`config.mk`:
```
export PLATFORM = ihp-sg13g2
export DESIGN_NAME = wb_arbiter
export DESIGN_NICKNAME = d
export VERILOG_FILES = /design/src/rtl/mips_pkg.sv /design/src/rtl/wb_fifo.sv /design/src/rtl/wb_arbiter.sv
export SDC_FILE = /design/constraint.sdc
export NUM_CORES = 1
export LEC_CHECK = 0
export ABC_CLOCK_PERIOD_IN_PS = 2200
export BUFFER_PORTS_ARGS = -buffer_cell sg13g2_buf_2
export CAP_MARGIN = 30
export CORE_UTILIZATION = 59
export CTS_BUF_LIST = sg13g2_buf_4 sg13g2_buf_8
export DETAILED_ROUTE_END_ITERATION = 10
export PLACE_DENSITY_LB_ADDON = 0.2
export SYNTH_ARGS = -nofsm -noshare
export SYNTH_HDL_FRONTEND = slang
export SYNTH_HIERARCHICAL = 1
export SYNTH_SLANG_ARGS = --single-unit
```
`constraint.sdc`:
```
create_clock -name i_clk -period 2.2 [get_ports i_clk]
set_input_delay 0.22 -clock i_clk [delete_from_list [all_inputs] [get_ports i_clk]]
set_output_delay 0.22 -clock i_clk [all_outputs]
set_load 0.005 [all_outputs]
```
`src/rtl/mips_pkg.sv`:
```
// Shared core definitions: register-file geometry and the write-back request record
// carried by both write-back sources.
package mips_pkg;

  localparam int DATA_W     = 32;
  localparam int REG_ADDR_W = 5;

  localparam logic [REG_ADDR_W-1:0] REG_ZERO = '0;

  typedef struct packed {
    logic [REG_ADDR_W-1:0] waddr;
    logic [DATA_W-1:0]     wdata;
  } wb_req_t;

endpackage

```
`src/rtl/wb_fifo.sv`:
```
// Synchronous FIFO holding long-latency write-back requests until the register-file
// port is free. Pointers wrap modulo DEPTH; the extra count bit separates full from empty.
module wb_fifo #(
  parameter int WIDTH = 37,
  parameter int DEPTH = 4,
  localparam int PTR_W = $clog2(DEPTH),
  localparam int CNT_W = PTR_W + 1
) (
  input  logic             clk,
  input  logic             rst_n,
  input  logic             push,
  input  logic [WIDTH-1:0] push_data,
  input  logic             pop,
  output logic [WIDTH-1:0] head,
  output logic             full,
  output logic             empty,
  output logic [CNT_W-1:0] count
);

  logic [WIDTH-1:0] mem [DEPTH];
  logic [PTR_W-1:0] wr_ptr;
  logic [PTR_W-1:0] rd_ptr;
  logic             do_push;
  logic             do_pop;

  assign full    = (count == CNT_W'(DEPTH));
  assign empty   = (count == '0);
  assign do_push = push && !full;
  assign do_pop  = pop && !empty;
  assign head    = mem[rd_ptr];

  // NOTE: storage has no reset; occupancy is tracked by count, so stale words are never read.
  always_ff @(posedge clk) begin
    if (do_push) mem[wr_ptr] <= push_data;
  end

  // NOTE: all sequential state uses non-blocking assignments so every register samples pre-edge values.
  always_ff @(posedge clk or negedge rst_n) begin
    if (!rst_n) begin
      wr_ptr <= '0;
      rd_ptr <= '0;
      count  <= '0;
    end else begin
      if (do_push) wr_ptr <= wr_ptr + 1'b1;
      if (do_pop)  rd_ptr <= rd_ptr + 1'b1;
      case ({do_push, do_pop})
        2'b10:   count <= count + 1'b1;
        2'b01:   count <= count - 1'b1;
        default: count <= count;
      endcase
    end
  end

endmodule

```
`src/rtl/wb_arbiter.sv`:
```
// Write-back arbiter: the pipeline slot always wins the register-file port; long-latency
// results are bypassed straight through when idle, otherwise queued in order.
module wb_arbiter #(
  parameter int DATA_W     = mips_pkg::DATA_W,
  parameter int ADDR_W     = mips_pkg::REG_ADDR_W,
  parameter int FIFO_DEPTH = 4,
  localparam int CNT_W = $clog2(FIFO_DEPTH) + 1
) (
  input  logic              i_clk,
  input  logic              i_rst_n,
  input  logic              i_pipe_we,
  input  logic [ADDR_W-1:0] i_pipe_waddr,
  input  logic [DATA_W-1:0] i_pipe_wdata,
  input  logic              i_lu_valid,
  output logic              o_lu_ready,
  input  logic [ADDR_W-1:0] i_lu_waddr,
  input  logic [DATA_W-1:0] i_lu_wdata,
  output logic              o_rf_we,
  output logic [ADDR_W-1:0] o_rf_waddr,
  output logic [DATA_W-1:0] o_rf_wdata,
  output logic [CNT_W-1:0]  o_fifo_cnt
);

  import mips_pkg::*;

  wb_req_t pipe_req;
  wb_req_t lu_req;
  wb_req_t head_req;
  wb_req_t rf_req;
  wb_req_t next_req;

  logic pipe_wr;
  logic lu_xfer;
  logic lu_keep;
  logic bypass;
  logic fifo_push;
  logic fifo_pop;
  logic fifo_full;
  logic fifo_empty;
  logic next_we;
  logic rf_we;

  assign pipe_req = '{waddr: i_pipe_waddr, wdata: i_pipe_wdata};
  assign lu_req   = '{waddr: i_lu_waddr,   wdata: i_lu_wdata};

  // Ready depends only on registered occupancy and reset, never on i_lu_valid.
  assign o_lu_ready = i_rst_n && !fifo_full;

  assign pipe_wr   = i_pipe_we && (i_pipe_waddr != REG_ZERO);
  assign lu_xfer   = i_lu_valid && o_lu_ready;
  assign lu_keep   = lu_xfer && (i_lu_waddr != REG_ZERO);
  assign fifo_pop  = !pipe_wr && !fifo_empty;
  assign bypass    = !pipe_wr && fifo_empty && lu_keep;
  assign fifo_push = lu_keep && !bypass;

  wb_fifo #(
    .WIDTH ($bits(wb_req_t)),
    .DEPTH (FIFO_DEPTH)
  ) u_fifo (
    .clk       (i_clk),
    .rst_n     (i_rst_n),
    .push      (fifo_push),
    .push_data (lu_req),
    .pop       (fifo_pop),
    .head      (head_req),
    .full      (fifo_full),
    .empty     (fifo_empty),
    .count     (o_fifo_cnt)
  );

  // NOTE: defaults first so every path assigns every output and no latch is inferred.
  always_comb begin
    next_we  = 1'b0;
    next_req = rf_req;
    if (pipe_wr) begin
      next_we  = 1'b1;
      next_req = pipe_req;
    end else if (fifo_pop) begin
      next_we  = 1'b1;
      next_req = head_req;
    end else if (bypass) begin
      next_we  = 1'b1;
      next_req = lu_req;
    end
  end

  always_ff @(posedge i_clk or negedge i_rst_n) begin
    if (!i_rst_n) begin
      rf_we  <= 1'b0;
      rf_req <= '0;
    end else begin
      rf_we  <= next_we;
      rf_req <= next_req;
    end
  end

  assign o_rf_we    = rf_we;
  assign o_rf_waddr = rf_req.waddr;
  assign o_rf_wdata = rf_req.wdata;

endmodule

```
==> results of run 1 <==
==> flip-flops by register name, indices dropped and copies added (netlist names) <==
signal and cells:
u_fifo/rd_ptr 2, u_fifo/count 3, u_fifo/wr_ptr 2, u_fifo/mem 148, o_rf_we 1, o_rf_wdata 32
o_rf_waddr 5
==> per-layer routing <==
metal	routed length [um]	share of wire, %
Metal4	390	1.3
Metal5	0	0
Metal3	13210	45
Metal2	15740	54
==> through the flow <==
| stage | hold slack, ns | total power (uW) | utilization, % | instance area, um2 | cells |
|---|---|---|---|---|---|
| after floorplan | 0.2948 | 10750 | - | 18060 | 742 |
| after global placement | 0.3072 | 11560 | 66.64 | 18780 | 882 |
| after detailed placement | 0.3094 | 11730 | 66.64 | 18780 | 882 |
| after CTS | 0.1135 | 14340 | 70.76 | 19940 | 932 |
| after global routing | 0.1045 | 14860 | 70.76 | 19940 | 932 |
| final | 0.1318 | 14260 | 70.76 | 19940 | 932 |
==> cell usage in the layout (no fill, tap or decap) <==
| master | count |
|---|---|
| sg13g2_mux4_1 | 37 |
| sg13g2_buf_1 | 49 |
| sg13g2_tiehi | 148 |
| sg13g2_xnor2_1 | 2 |
| sg13g2_mux2_2 | 9 |
| sg13g2_nand2b_1 | 5 |
| sg13g2_nand2_1 | 9 |
| sg13g2_buf_2 | 133 |
| sg13g2_inv_1 | 4 |
| sg13g2_and2_1 | 2 |
| sg13g2_nor2_1 | 4 |
| sg13g2_o21ai_1 | 8 |
| sg13g2_buf_8 | 50 |
| sg13g2_xor2_1 | 2 |
| sg13g2_nor3_1 | 2 |
| sg13g2_a21oi_1 | 10 |
| sg13g2_nor2b_1 | 8 |
| sg13g2_nor2_2 | 1 |
| sg13g2_buf_4 | 1 |
| sg13g2_a21oi_2 | 1 |
| sg13g2_and4_1 | 1 |
| sg13g2_dfrbpq_1 | 193 |
| sg13g2_a21o_2 | 1 |
| sg13g2_nand3b_1 | 4 |
| sg13g2_nand3_1 | 2 |
| sg13g2_nor4_2 | 1 |
| sg13g2_nor4_1 | 1 |
| sg13g2_mux2_1 | 241 |
| sg13g2_nor3_2 | 2 |
| sg13g2_a21o_1 | 1 |
==> cell type report <==
cell class	instances	area, um2
Clock inverter	1	5.443
Tie cell	148	1074
Clock buffer	49	1156
Fill cell	1179	8241
Sequential cell	193	9455
Timing Repair Buffer	184	1600
Inverter	3	16.33
Multi-Input combinational cell	354	6633
==> power breakdown <==
part / internal [uW] / switching, uW
clock network: 1630 / 961
logic: 2590 / 1330
registers: 7100 / 640
total: 11300 / 2940
==> worst max-delay path, cell delays in order, from the launching register on <==
cell,delay (ns)
sg13g2_dfrbpq_1,0.19
sg13g2_buf_1,0.16
sg13g2_nor3_1,0.32
sg13g2_buf_1,0.19
sg13g2_buf_1,0.18
sg13g2_nand3_1,0.26
sg13g2_buf_2,0.20
sg13g2_buf_1,0.21
sg13g2_mux2_1,0.18
==> worst min path at each step <==
stage,startpoint,to,slack [ns]
2_1_floorplan,u_fifo/wr_ptr[1],u_fifo/wr_ptr[1],0.29
3_3_place_gp,o_rf_wdata[27],o_rf_wdata[27],0.31
3_5_place_dp,o_rf_wdata[0],o_rf_wdata[0],0.31
4_1_cts,i_lu_wdata[7],u_fifo/mem[3][7],0.11
5_1_grt,i_lu_wdata[3],u_fifo/mem[1][3],0.10
6_report,i_lu_wdata[3],u_fifo/mem[1][3],0.13
==> cells by family (layout without fill, tap and decap cells) <==
| kind of cell | after synthesis | after routing | synth area share, % |
|---|---|---|---|
| AO/OA/AOI/OAI | 21 | 21 | 1.206 |
| XOR/XNOR | 4 | 4 | 0.3417 |
| buffers and inverters | 47 | 237 | 5.285 |
| flip-flops | 193 | 193 | 55.64 |
| multiplexers | 287 | 287 | 35.08 |
| other | 1 | 148 | 0.04271 |
| AND/OR/NAND/NOR | 42 | 42 | 2.402 |
==> impl_metrics.prom, run 1 <==
# TYPE chip_impl_metric gauge
chip_impl_info{name="run_status",value="finished, violations left"} 1
chip_impl_info{name="failed_checks",value="max-fanout violations"} 1
chip_impl_metric{name="gr-total-overflow",unit=""} 0
chip_impl_metric{name="grt_first_pass_wirelength",unit="um"} 45040
chip_impl_metric{name="n_tap_cell",unit=""} 0
chip_impl_info{name="rsz0062_at_grt",value="no"} 1
chip_impl_metric{name="final_layout_size_suffix_gt1_share",unit="%"} 21.35
chip_impl_metric{name="drt-wirelength-per-cell",unit="um"} 31.48
chip_impl_info{name="busiest_layer",value="Metal2"} 1
chip_impl_metric{name="wl_final",unit="um"} 29340
chip_impl_metric{name="grt_max_degree",unit=""} 17
chip_impl_metric{name="timing.fmax",unit="MHz"} 499.6
chip_impl_metric{name="drtIter0Drc",unit=""} 204
chip_impl_metric{name="clk_latency",unit="ns"} 0.31
chip_impl_metric{name="total_power_density_per_cell_area",unit="nW/um2"} 715.3
chip_impl_metric{name="antenna_left",unit=""} 0
chip_impl_info{name="tritoncts",value="built"} 1
chip_impl_metric{name="regToRegSetupSlack",unit="ns"} 0.20
chip_impl_info{name="synthTopCellsByArea",value="sg13g2_dfrbpq_1, sg13g2_mux2_1, sg13g2_mux4_1"} 1
chip_impl_info{name="worstHoldPathType",value="input port to register"} 1
chip_impl_info{name="dominant_synthesized_flop_cell",value="sg13g2_dfrbpq_1"} 1
chip_impl_metric{name="die_outline_width",unit="um"} 204.7
chip_impl_metric{name="cts.reportedPaths.clkPinSlew",unit="ns"} 0.03
chip_impl_metric{name="netlist.area_leader.share",unit="%"} 55.64
chip_impl_metric{name="cts-root-to-sink-buffers",unit=""} 3
chip_impl_metric{name="io_pins",unit=""} 120
chip_impl_metric{name="syn-cell-area",unit="um2"} 16990
chip_impl_metric{name="peak_vdd_ir",unit="uV"} 7929
chip_impl_info{name="setup.worst_path.end",value="o_rf_wdata[8]"} 1
chip_impl_metric{name="num_antenna_cells",unit=""} 0
chip_impl_info{name="critical_path.startpoint_type",value="register"} 1
chip_impl_metric{name="finalWorstSetupSlack",unit="ns"} 0.1984
chip_impl_info{name="critical_path_class",value="register to register"} 1
chip_impl_metric{name="cp.required",unit="ns"} 2.39
chip_impl_metric{name="fp.coreArea",unit="um2"} 28180
chip_impl_metric{name="grt_util_metal4",unit="%"} 0
chip_impl_metric{name="drtPass1Iterations",unit=""} 4
chip_impl_metric{name="floorplan.initialDensity",unit="%"} 60.30
chip_impl_metric{name="finish.net_count",unit=""} 1011
chip_impl_metric{name="cts_inserted_buffers",unit=""} 49
chip_impl_metric{name="synth_sequential_area_ratio",unit="%"} 55.64
chip_impl_info{name="clockRootBuffer",value="sg13g2_buf_8"} 1
chip_impl_metric{name="path_max_fanout",unit=""} 8
chip_impl_metric{name="max_fanout_violation_count",unit=""} 1
chip_impl_metric{name="power_leakage",unit="uW"} 0.6652
chip_impl_metric{name="yosys_register_bits",unit=""} 193
chip_impl_metric{name="synth_warnings",unit=""} 4
chip_impl_metric{name="grt_util_metal2",unit="%"} 23.47
chip_impl_metric{name="timing_max_transition_violations_final",unit=""} 0
chip_impl_metric{name="setup-tns-final",unit="ns"} 0
chip_impl_info{name="critical_path.reg2reg.startpoint",value="u_fifo/count[1]"} 1
chip_impl_info{name="synth_area_leader_cell",value="sg13g2_dfrbpq_1"} 1
chip_impl_metric{name="gr-usage-all-layers",unit="%"} 9.497
chip_impl_metric{name="std_cell_rows",unit=""} 44
chip_impl_metric{name="vias_per_std_cell",unit=""} 5.921
chip_impl_metric{name="post_synth.cell_area_avg",unit="um2"} 28.56
chip_impl_metric{name="grtUsagemetal3",unit="%"} 15.35
chip_impl_metric{name="htree_levels",unit=""} 5
chip_impl_info{name="yosys.cell_count.top_type",value="sg13g2_mux2_1"} 1
chip_impl_metric{name="final_estimated_routing_congestion_in_global_placement",unit=""} 0.4993
chip_impl_metric{name="skew",unit="ns"} 0.009745
chip_impl_metric{name="crit_arrival",unit="ns"} 2.19
chip_impl_metric{name="ctsHoldBuffers",unit=""} 0
chip_impl_metric{name="flow.area_growth_from_synthesis",unit="%"} 17.34
chip_impl_metric{name="drc_errors",unit=""} 0
chip_impl_metric{name="postCtsSetupRepairBufs",unit=""} 0
chip_impl_metric{name="post-place-ws",unit="ns"} 0.2125
chip_impl_metric{name="finalSetupViolCount",unit=""} 0
chip_impl_metric{name="timing_worst_slew_pin_value",unit="ns"} 0.3717
chip_impl_metric{name="clock_sinks",unit=""} 193
chip_impl_metric{name="cap_viol_max_count",unit=""} 0
chip_impl_metric{name="slew_headroom",unit="%"} 85.18
chip_impl_metric{name="die-area",unit="um2"} 41910
chip_impl_info{name="end_kind",value="register"} 1
chip_impl_info{name="timing.rr.end",value="o_rf_wdata[8]"} 1
chip_impl_metric{name="post_synth_inst_count",unit=""} 595
chip_impl_metric{name="hold_depth",unit=""} 2
chip_impl_info{name="timing.critical_path.from",value="u_fifo/count[1]"} 1
chip_impl_metric{name="route.vias.total",unit=""} 5518
chip_impl_metric{name="period_minus_slack",unit="ns"} 2.002
chip_impl_metric{name="worstRegToRegCells",unit=""} 8
chip_impl_metric{name="library_cells_used_by_synthesis",unit=""} 31
chip_impl_metric{name="grt_pass1_vias",unit=""} 6229
chip_impl_metric{name="die_height",unit="um"} 204.7
chip_impl_metric{name="post-route-period-util",unit="%"} 90.98
chip_impl_metric{name="antenna_found_initial",unit=""} 0
chip_impl_metric{name="portBuffers",unit=""} 119
chip_impl_metric{name="final_hold_viol_count",unit=""} 0
chip_impl_metric{name="cts.repair.resized",unit=""} 0
chip_impl_info{name="synth_top_cells_by_count",value="sg13g2_mux2_1, sg13g2_dfrbpq_1, sg13g2_mux4_1"} 1
chip_impl_metric{name="dp_hpwl",unit="um"} 22560
(Power assumes the default switching activity.)
==> run 2, diff against run 1 <==
--- a/config.mk
+++ b/config.mk
@@ -5,10 +5,11 @@
 export SDC_FILE = /design/constraint.sdc
 export NUM_CORES = 1
 export LEC_CHECK = 0
+export ABC_AREA = 1
 export ABC_CLOCK_PERIOD_IN_PS = 2200
 export BUFFER_PORTS_ARGS = -buffer_cell sg13g2_buf_2
 export CAP_MARGIN = 30
-export CORE_UTILIZATION = 59
+export CORE_UTILIZATION = 60
 export CTS_BUF_LIST = sg13g2_buf_4 sg13g2_buf_8
 export DETAILED_ROUTE_END_ITERATION = 10
 export PLACE_DENSITY_LB_ADDON = 0.2
==> impl_metrics.prom, run 2 <==
# TYPE chip_impl_metric gauge
chip_impl_info{name="yosys.cell_count.top_type",value="sg13g2_nand2_1"} 1
chip_impl_metric{name="cap_viol_max_count",unit=""} 0
chip_impl_metric{name="portBuffers",unit=""} 119
chip_impl_metric{name="post_synth_inst_count",unit=""} 1165
chip_impl_metric{name="grt_first_pass_wirelength",unit="um"} 55050
chip_impl_metric{name="path_max_fanout",unit=""} 8
chip_impl_metric{name="die_height",unit="um"} 209.8
chip_impl_metric{name="metal4_routed_wl",unit="um"} 1043
chip_impl_metric{name="finalSetupViolCount",unit=""} 0
chip_impl_metric{name="drtPass1Iterations",unit=""} 5
chip_impl_metric{name="route.vias.total",unit=""} 8469
chip_impl_metric{name="slew_headroom",unit="%"} 85.63
chip_impl_metric{name="std_cell_rows",unit=""} 45
chip_impl_metric{name="dp_hpwl",unit="um"} 27160
chip_impl_metric{name="gr-total-overflow",unit=""} 0
chip_impl_metric{name="cp.required",unit="ns"} 2.38
chip_impl_metric{name="post-route-period-util",unit="%"} 89.45
chip_impl_metric{name="final_estimated_routing_congestion_in_global_placement",unit=""} 0.5092
chip_impl_info{name="critical_path_class",value="register to register"} 1
chip_impl_metric{name="library_cells_used_by_synthesis",unit=""} 21
chip_impl_metric{name="num_antenna_cells",unit=""} 0
chip_impl_metric{name="io_pins",unit=""} 120
chip_impl_metric{name="timing.fmax",unit="MHz"} 508.2
chip_impl_metric{name="wl_metal2",unit="um"} 19240
chip_impl_metric{name="critical_path.n_buffers_inverters",unit=""} 5
chip_impl_metric{name="n_tap_cell",unit=""} 0
chip_impl_info{name="tritoncts",value="built"} 1
chip_impl_metric{name="timing_max_transition_violations_final",unit=""} 0
chip_impl_metric{name="syn-cell-area",unit="um2"} 18340
chip_impl_metric{name="gr-usage-all-layers",unit="%"} 10.56
chip_impl_info{name="critical_path.reg2reg.startpoint",value="u_fifo/count[0]"} 1
chip_impl_metric{name="post_synth.cell_area_avg",unit="um2"} 15.74
chip_impl_metric{name="period_minus_slack",unit="ns"} 1.968
chip_impl_metric{name="vias_per_std_cell",unit=""} 5.553
chip_impl_metric{name="wl_final",unit="um"} 34870
chip_impl_metric{name="largest_register_ffs",unit=""} 148
chip_impl_metric{name="yosys_register_bits",unit=""} 193
chip_impl_metric{name="fp.coreArea",unit="um2"} 29640
chip_impl_metric{name="max_fanout_violation_count",unit=""} 1
chip_impl_metric{name="drc_errors",unit=""} 0
chip_impl_info{name="dominant_synthesized_flop_cell",value="sg13g2_dfrbpq_1"} 1
chip_impl_metric{name="n_fill_cell",unit=""} 1477
chip_impl_metric{name="switching_power",unit="uW"} 3646
chip_impl_metric{name="crit_arrival",unit="ns"} 2.14
chip_impl_metric{name="clock_sinks",unit=""} 193
chip_impl_metric{name="cts.reportedPaths.clkPinSlew",unit="ns"} 0.03
chip_impl_info{name="layout.cells.most_common",value="sg13g2_nand2_1"} 1
chip_impl_metric{name="cts-root-to-sink-buffers",unit=""} 3
chip_impl_metric{name="dpl_cell_area",unit="um2"} 19770
chip_impl_metric{name="floorplan.initialDensity",unit="%"} 61.88
chip_impl_info{name="rsz0062_at_grt",value="no"} 1
chip_impl_metric{name="cts_inserted_buffers",unit=""} 49
chip_impl_info{name="highest_layer",value="Metal4"} 1
chip_impl_info{name="run_status",value="finished, violations left"} 1
chip_impl_metric{name="setup-tns-final",unit="ns"} 0
chip_impl_info{name="synthTopCellsByArea",value="sg13g2_dfrbpq_1, sg13g2_nand2_1, sg13g2_o21ai_1"} 1
chip_impl_info{name="timing.critical_path.from",value="u_fifo/count[0]"} 1
chip_impl_info{name="clockRootBuffer",value="sg13g2_buf_8"} 1
chip_impl_info{name="cpMaxStageDelayCell",value="sg13g2_nand3_1"} 1
chip_impl_metric{name="final_hold_viol_count",unit=""} 0
chip_impl_metric{name="p_int",unit="uW"} 10070
chip_impl_metric{name="htree_levels",unit=""} 5
chip_impl_metric{name="synth_sequential_area_ratio",unit="%"} 51.56
chip_impl_metric{name="skew",unit="ns"} 0.007341
chip_impl_metric{name="combinationalPowerShare",unit="%"} 24.9
chip_impl_metric{name="p_total",unit="uW"} 13720
chip_impl_info{name="most_frequent_cell_on_the_critical_path",value="sg13g2_inv_1"} 1
chip_impl_metric{name="antenna_found_initial",unit=""} 0
chip_impl_metric{name="ctsHoldBuffers",unit=""} 0
chip_impl_info{name="synth_area_leader_cell",value="sg13g2_dfrbpq_1"} 1
chip_impl_metric{name="peak_vdd_ir",unit="uV"} 13010
chip_impl_metric{name="part_of_the_total_power_dissipated_in_the_clock_network",unit="%"} 19.2
chip_impl_metric{name="netSwitchingFraction",unit="%"} 26.58
chip_impl_metric{name="grt_pass1_vias",unit=""} 8540
chip_impl_info{name="most_frequent_cells_in_the_layout",value="sg13g2_nand2_1, sg13g2_dfrbpq_1, sg13g2_o21ai_1"} 1
chip_impl_metric{name="timing_worst_slew_pin_value",unit="ns"} 0.3603
chip_impl_metric{name="seq_power_share",unit="%"} 55.9
chip_impl_metric{name="drt-wirelength-per-cell",unit="um"} 22.87
chip_impl_metric{name="power_leakage",unit="uW"} 0.6547
chip_impl_metric{name="clk_latency",unit="ns"} 0.31
chip_impl_metric{name="grt_max_degree",unit=""} 17
chip_impl_metric{name="final_design_area_no_fill",unit="um2"} 20930
chip_impl_info{name="worstPathCellList",value="nor2_2, nand2_1, inv_1, nor2b_1, nand2_1, a21oi_1, inv_1, nor2_1, inv_1, a21oi_2, nand3_1, buf_4, buf_2, o21ai_1"} 1
chip_impl_metric{name="synth_warnings",unit=""} 4
chip_impl_metric{name="postCtsSetupRepairBufs",unit=""} 0
chip_impl_info{name="worstHoldPathType",value="input port to asynchronous set/reset pin"} 1
chip_impl_metric{name="metal3_length",unit="um"} 14590
chip_impl_metric{name="die_outline_width",unit="um"} 209.8
chip_impl_metric{name="drtIter0Drc",unit=""} 453
chip_impl_metric{name="critPathMaxStageDelay",unit="ns"} 0.30
chip_impl_info{name="end_kind",value="register"} 1
chip_impl_metric{name="finish.net_count",unit=""} 1604
chip_impl_info{name="failed_checks",value="max-fanout violations"} 1
chip_impl_info{name="critical_path.startpoint_type",value="register"} 1
chip_impl_metric{name="antenna_left",unit=""} 0
chip_impl_metric{name="die-area",unit="um2"} 44030
chip_impl_metric{name="total_power_density_per_cell_area",unit="nW/um2"} 655.4
chip_impl_metric{name="flow.area_growth_from_synthesis",unit="%"} 14.12
chip_impl_info{name="kind_of_cell_adding_the_most_delay_to_the_critical_path",value="simple AND/OR/NAND/NOR gates"} 1
chip_impl_info{name="register_containing_the_most_flip_flops_in_the_final_layout",value="u_fifo/mem"} 1
chip_impl_metric{name="netlist.area_leader.share",unit="%"} 51.56
chip_impl_info{name="synth_top_cells_by_count",value="sg13g2_nand2_1, sg13g2_dfrbpq_1, sg13g2_o21ai_1"} 1
chip_impl_metric{name="final_layout_size_suffix_gt1_share",unit="%"} 15.15
chip_impl_metric{name="cts.repair.resized",unit=""} 0
## run 2: cell count changes after synthesis, sizes merged, moves of 3 or more
| cell | change |
|---|---|
| nand2b | -5 |
| inv | +74 |
| nor2 | +129 |
| o21ai | +142 |
| nor2b | +9 |
| a22oi | +37 |
| buf | +36 |
| nand3 | +39 |
| nand3b | -4 |
| a21oi | +78 |
| nand2 | +330 |
| mux4 | -37 |
| nor3 | -3 |
| mux2 | -250 |
## run 2: per-stage QoR
step	setup slack [ns]	hold WS [ns]	std cells	utilization [%]
final	0.2322	0.1127	1525	70.62
after global routing	0.02076	0.08450	1525	70.62
after CTS	0.2549	0.09049	1525	70.62
after detailed placement	0.2702	0.2820	1475	66.70
after global placement	0.3836	0.2773	1475	66.70
after floorplan	0.7072	0.2662	1312	-
## run 2: logic make-up after synthesis
kind of cell	synth area share, %
flip-flops	51.56
AND/OR/NAND/NOR	22.62
AO/OA/AOI/OAI	14.04
other	0.03958
buffers and inverters	11.35
XOR/XNOR	0.3958
## run 2: path summary, 6_finish.rpt
path	to	slack [ns]	depth (start not counted)
worst min register to register	u_fifo/mem[0][28]	0.29	2
max in group asynchronous	o_rf_wdata[23]	1.05	5
min in group i_clk	u_fifo/mem[1][30]	0.16	3
worst max register to register	u_fifo/mem[2][21]	0.23	14
worst max-delay path	u_fifo/mem[2][21]	0.23	14
worst min-delay path	o_rf_waddr[1]	0.11	1
## run 2: final cells by class
cell class | count | area [um2] | share of cell area (%)
clock buffers | 49 | 1156 | 5.522
clock inverters | 1 | 5.443 | 0.02601
inverters | 77 | 419.1 | 2.003
multi-input cells | 814 | 6797 | 32.48
flip-flops and latches | 193 | 9455 | 45.18
tie cells | 148 | 1074 | 5.132
repair buffers | 243 | 2023 | 9.666
## run 2: per-layer routing
metal / global-route usage (%) / vias up
Metal1: - / 4493
Metal2: 27.42 / 3795
Metal3: 15.96 / 181
Metal4: 0.1801 / 0
Metal5: 0 / -
## run 2: worst register-to-register path, stage delays in order (launching register included)
cell             delay (ns)
sg13g2_dfrbpq_1        0.25
sg13g2_nor2_2          0.10
sg13g2_nand2_1         0.09
sg13g2_inv_1           0.04
sg13g2_nor2b_1         0.08
sg13g2_nand2_1         0.08
sg13g2_a21oi_1         0.11
sg13g2_inv_1           0.06
sg13g2_nor2_1          0.10
sg13g2_inv_1           0.06
sg13g2_a21oi_2         0.13
sg13g2_nand3_1         0.30
sg13g2_buf_4           0.19
sg13g2_buf_2           0.14
sg13g2_o21ai_1         0.10
## run 2: power groups by stage
stage	clock network (uW)	logic (uW)	registers [uW]
after floorplan	0	2580	7520
after global placement	0	3270	7660
after detailed placement	0	3380	7700
after CTS	2650	3420	7670
after global routing	2790	3860	7790
final	2630	3410	7670
==> run 3, diff against run 2 <==
--- a/config.mk
+++ b/config.mk
@@ -12,7 +12,9 @@
 export CORE_UTILIZATION = 60
 export CTS_BUF_LIST = sg13g2_buf_4 sg13g2_buf_8
 export DETAILED_ROUTE_END_ITERATION = 10
+export HOLD_SLACK_MARGIN = 0.1
 export PLACE_DENSITY_LB_ADDON = 0.2
+export REMOVE_ABC_BUFFERS = 1
 export SYNTH_ARGS = -nofsm -noshare
 export SYNTH_HDL_FRONTEND = slang
 export SYNTH_HIERARCHICAL = 1
==> impl_metrics.prom, run 3 (synthesis gave the netlist of run 2 again) <==
# TYPE chip_impl_metric gauge
chip_impl_info{name="clockRootBuffer",value="sg13g2_buf_8"} 1
chip_impl_metric{name="drc_errors",unit=""} 0
chip_impl_info{name="timing.critical_path.from",value="u_fifo/count[0]"} 1
chip_impl_metric{name="finish.net_count",unit=""} 1604
chip_impl_metric{name="place_inst",unit=""} 1475
chip_impl_metric{name="htree_levels",unit=""} 5
chip_impl_info{name="critical_path.startpoint_type",value="register"} 1
chip_impl_metric{name="cp.required",unit="ns"} 2.37
chip_impl_metric{name="final_cell_count_no_fill",unit=""} 1525
chip_impl_metric{name="fin_util",unit="%"} 70.60
chip_impl_metric{name="final_estimated_routing_congestion_in_global_placement",unit=""} 0.5288
chip_impl_metric{name="cts.repair.resized",unit=""} 0
chip_impl_metric{name="regToRegSetupSlack",unit="ns"} 0.26
chip_impl_info{name="register_containing_the_most_flip_flops_in_the_final_layout",value="u_fifo/mem"} 1
chip_impl_metric{name="period_minus_slack",unit="ns"} 1.944
chip_impl_metric{name="dp_hpwl",unit="um"} 26740
chip_impl_info{name="cpMaxStageDelayCell",value="sg13g2_dfrbpq_1"} 1
chip_impl_metric{name="die_outline_width",unit="um"} 209.8
chip_impl_metric{name="grt_pass1_vias",unit=""} 8551
chip_impl_metric{name="peak_vdd_ir",unit="uV"} 10110
chip_impl_metric{name="metal3_length",unit="um"} 14670
chip_impl_metric{name="io_pins",unit=""} 120
chip_impl_metric{name="wl_metal2",unit="um"} 18550
chip_impl_metric{name="n_tap_cell",unit=""} 0
chip_impl_metric{name="wl_final",unit="um"} 34480
chip_impl_metric{name="cts.reportedPaths.clkPinSlew",unit="ns"} 0.03
chip_impl_metric{name="route.vias.total",unit=""} 8413
chip_impl_info{name="timing.rr.end",value="u_fifo/mem[0][13]"} 1
chip_impl_info{name="run_status",value="finished, violations left"} 1
chip_impl_metric{name="finalSetupViolCount",unit=""} 0
chip_impl_info{name="worstPathCellList",value="nor2_2, nand2_1, inv_1, inv_1, a21oi_1, nor2_1, inv_1, a21oi_2, nand3_1, buf_1, buf_1, buf_1, nand2_1, o21ai_1"} 1
chip_impl_metric{name="grt_max_degree",unit=""} 17
chip_impl_metric{name="finalWorstSetupSlack",unit="ns"} 0.2562
chip_impl_metric{name="max_fanout_violation_count",unit=""} 1
chip_impl_metric{name="worstRegToRegCells",unit=""} 14
chip_impl_metric{name="drt-wirelength-per-cell",unit="um"} 22.61
chip_impl_metric{name="gr-usage-all-layers",unit="%"} 10.38
chip_impl_metric{name="metal4_routed_wl",unit="um"} 1260
chip_impl_metric{name="portBuffers",unit=""} 119
chip_impl_info{name="layout.cells.most_common",value="sg13g2_nand2_1"} 1
chip_impl_metric{name="cap_viol_max_count",unit=""} 0
chip_impl_metric{name="critical_path.n_buffers_inverters",unit=""} 6
chip_impl_metric{name="total_power_density_per_cell_area",unit="nW/um2"} 653.9
chip_impl_metric{name="largest_register_ffs",unit=""} 148
chip_impl_metric{name="multi_input_area",unit="um2"} 6797
chip_impl_metric{name="cts_inserted_buffers",unit=""} 49
chip_impl_info{name="rsz0062_at_grt",value="no"} 1
chip_impl_metric{name="antenna_left",unit=""} 0
chip_impl_metric{name="grt_first_pass_wirelength",unit="um"} 54400
chip_impl_metric{name="clock_sinks",unit=""} 193
chip_impl_metric{name="timing_max_transition_violations_final",unit=""} 0
chip_impl_info{name="critical_path_class",value="register to register"} 1
chip_impl_metric{name="drtPass1Iterations",unit=""} 5
chip_impl_metric{name="regArea",unit="um2"} 9455
chip_impl_metric{name="slew_headroom",unit="%"} 85.58
chip_impl_metric{name="ctsHoldBuffers",unit=""} 0
chip_impl_metric{name="postCtsSetupRepairBufs",unit=""} 0
chip_impl_metric{name="power_leakage",unit="uW"} 0.6595
chip_impl_metric{name="post-place-ws",unit="ns"} 0.2914
chip_impl_metric{name="num_antenna_cells",unit=""} 0
chip_impl_metric{name="drtIter0Drc",unit=""} 418
chip_impl_metric{name="final_layout_size_suffix_gt1_share",unit="%"} 15.02
chip_impl_metric{name="crit_arrival",unit="ns"} 2.11
chip_impl_metric{name="path_max_fanout",unit=""} 8
chip_impl_metric{name="std_cell_rows",unit=""} 45
chip_impl_info{name="failed_checks",value="max-fanout violations"} 1
chip_impl_metric{name="p_total",unit="uW"} 13680
chip_impl_info{name="worstHoldPathType",value="input port to register"} 1
chip_impl_info{name="end_kind",value="register"} 1
chip_impl_metric{name="final.hold.worst_slack",unit="ns"} 0.1541
chip_impl_metric{name="critPathMaxStageDelay",unit="ns"} 0.23
chip_impl_metric{name="vias_per_std_cell",unit=""} 5.517
chip_impl_metric{name="die-area",unit="um2"} 44030
chip_impl_metric{name="fp.coreArea",unit="um2"} 29640
chip_impl_info{name="tritoncts",value="built"} 1
chip_impl_metric{name="final_hold_viol_count",unit=""} 0
chip_impl_metric{name="die_height",unit="um"} 209.8
chip_impl_metric{name="post-route-period-util",unit="%"} 88.36
chip_impl_metric{name="timing_worst_slew_pin_value",unit="ns"} 0.3614
chip_impl_metric{name="timing.fmax",unit="MHz"} 514.4
chip_impl_metric{name="critical_path_cell_count",unit=""} 14
chip_impl_info{name="kind_of_cell_adding_the_most_delay_to_the_critical_path",value="buffers and inverters"} 1
chip_impl_metric{name="gr-total-overflow",unit=""} 0
chip_impl_info{name="highest_layer",value="Metal4"} 1
chip_impl_metric{name="antenna_found_initial",unit=""} 0
chip_impl_info{name="setup.worst_path.end",value="u_fifo/mem[0][13]"} 1
chip_impl_metric{name="skew",unit="ns"} 0.006126
chip_impl_metric{name="flow.area_growth_from_synthesis",unit="%"} 14.10
chip_impl_metric{name="cts-root-to-sink-buffers",unit=""} 3
chip_impl_info{name="timing.hold.worst.start",value="i_lu_wdata[0]"} 1
chip_impl_info{name="most_frequent_cells_in_the_layout",value="sg13g2_nand2_1, sg13g2_dfrbpq_1, sg13g2_o21ai_1"} 1
chip_impl_metric{name="clk_latency",unit="ns"} 0.31
chip_impl_metric{name="n_fill_cell",unit=""} 1435
chip_impl_metric{name="floorplan.initialDensity",unit="%"} 61.88
chip_impl_info{name="critical_path.reg2reg.startpoint",value="u_fifo/count[0]"} 1
[run 3: cell types whose count changed in the layout (fill, tap and decap cells not counted)]
cell          delta
sg13g2_buf_2     -2
sg13g2_buf_1     +2
[run 3: worst register-to-register path, stage delays in order, from the launching register on]
cell,delay [ns]
sg13g2_dfrbpq_1,0.23
sg13g2_nor2_2,0.12
sg13g2_nand2_1,0.10
sg13g2_inv_1,0.20
sg13g2_inv_1,0.10
sg13g2_a21oi_1,0.12
sg13g2_nor2_1,0.08
sg13g2_inv_1,0.05
sg13g2_a21oi_2,0.05
sg13g2_nand3_1,0.08
sg13g2_buf_1,0.15
sg13g2_buf_1,0.15
sg13g2_buf_1,0.20
sg13g2_nand2_1,0.11
sg13g2_o21ai_1,0.06
[run 3: worst min-delay path by stage]
stage,slack (ns),cells past startpoint,endpoint
final,0.15,3,u_fifo/mem[1][0]
after global routing,0.14,3,u_fifo/mem[1][0]
after CTS,0.14,3,u_fifo/mem[1][0]
after detailed placement,0.28,2,u_fifo/mem[2][4]
after global placement,0.28,2,u_fifo/mem[2][7]
after floorplan,0.27,2,u_fifo/mem[0][0]
[run 3: per-layer routing]
layer / vias to the layer above / GRT usage (%)
Metal4: 0 / 0
Metal1: 4489 / -
Metal2: 3739 / 26.41
Metal3: 185 / 16.22
Metal5: - / 0
[run 3: report_power, final]
group | internal, uW | total (uW) | switching (uW)
Clock | 1630 | 2610 | 976
Sequential | 7050 | 7660 | 620
Combinational | 1400 | 3410 | 2010
[run 3: through the flow]
step / TNS [ns] / instance area (um2)
3_3_place_gp: 0 / 19760
5_1_grt: 0 / 20930
2_1_floorplan: -159.03 / 17740
6_report: 0 / 20930
4_1_cts: 0 / 20930
3_5_place_dp: 0 / 19760
[run 3: cell type report]
class | instances | share of cell area, %
clock buffers | 49 | 5.523
clock inverters | 1 | 0.02601
inverters | 77 | 2.003
multi-input cells | 814 | 32.48
flip-flops and latches | 193 | 45.18
tie cells | 148 | 5.133
repair buffers | 243 | 9.651
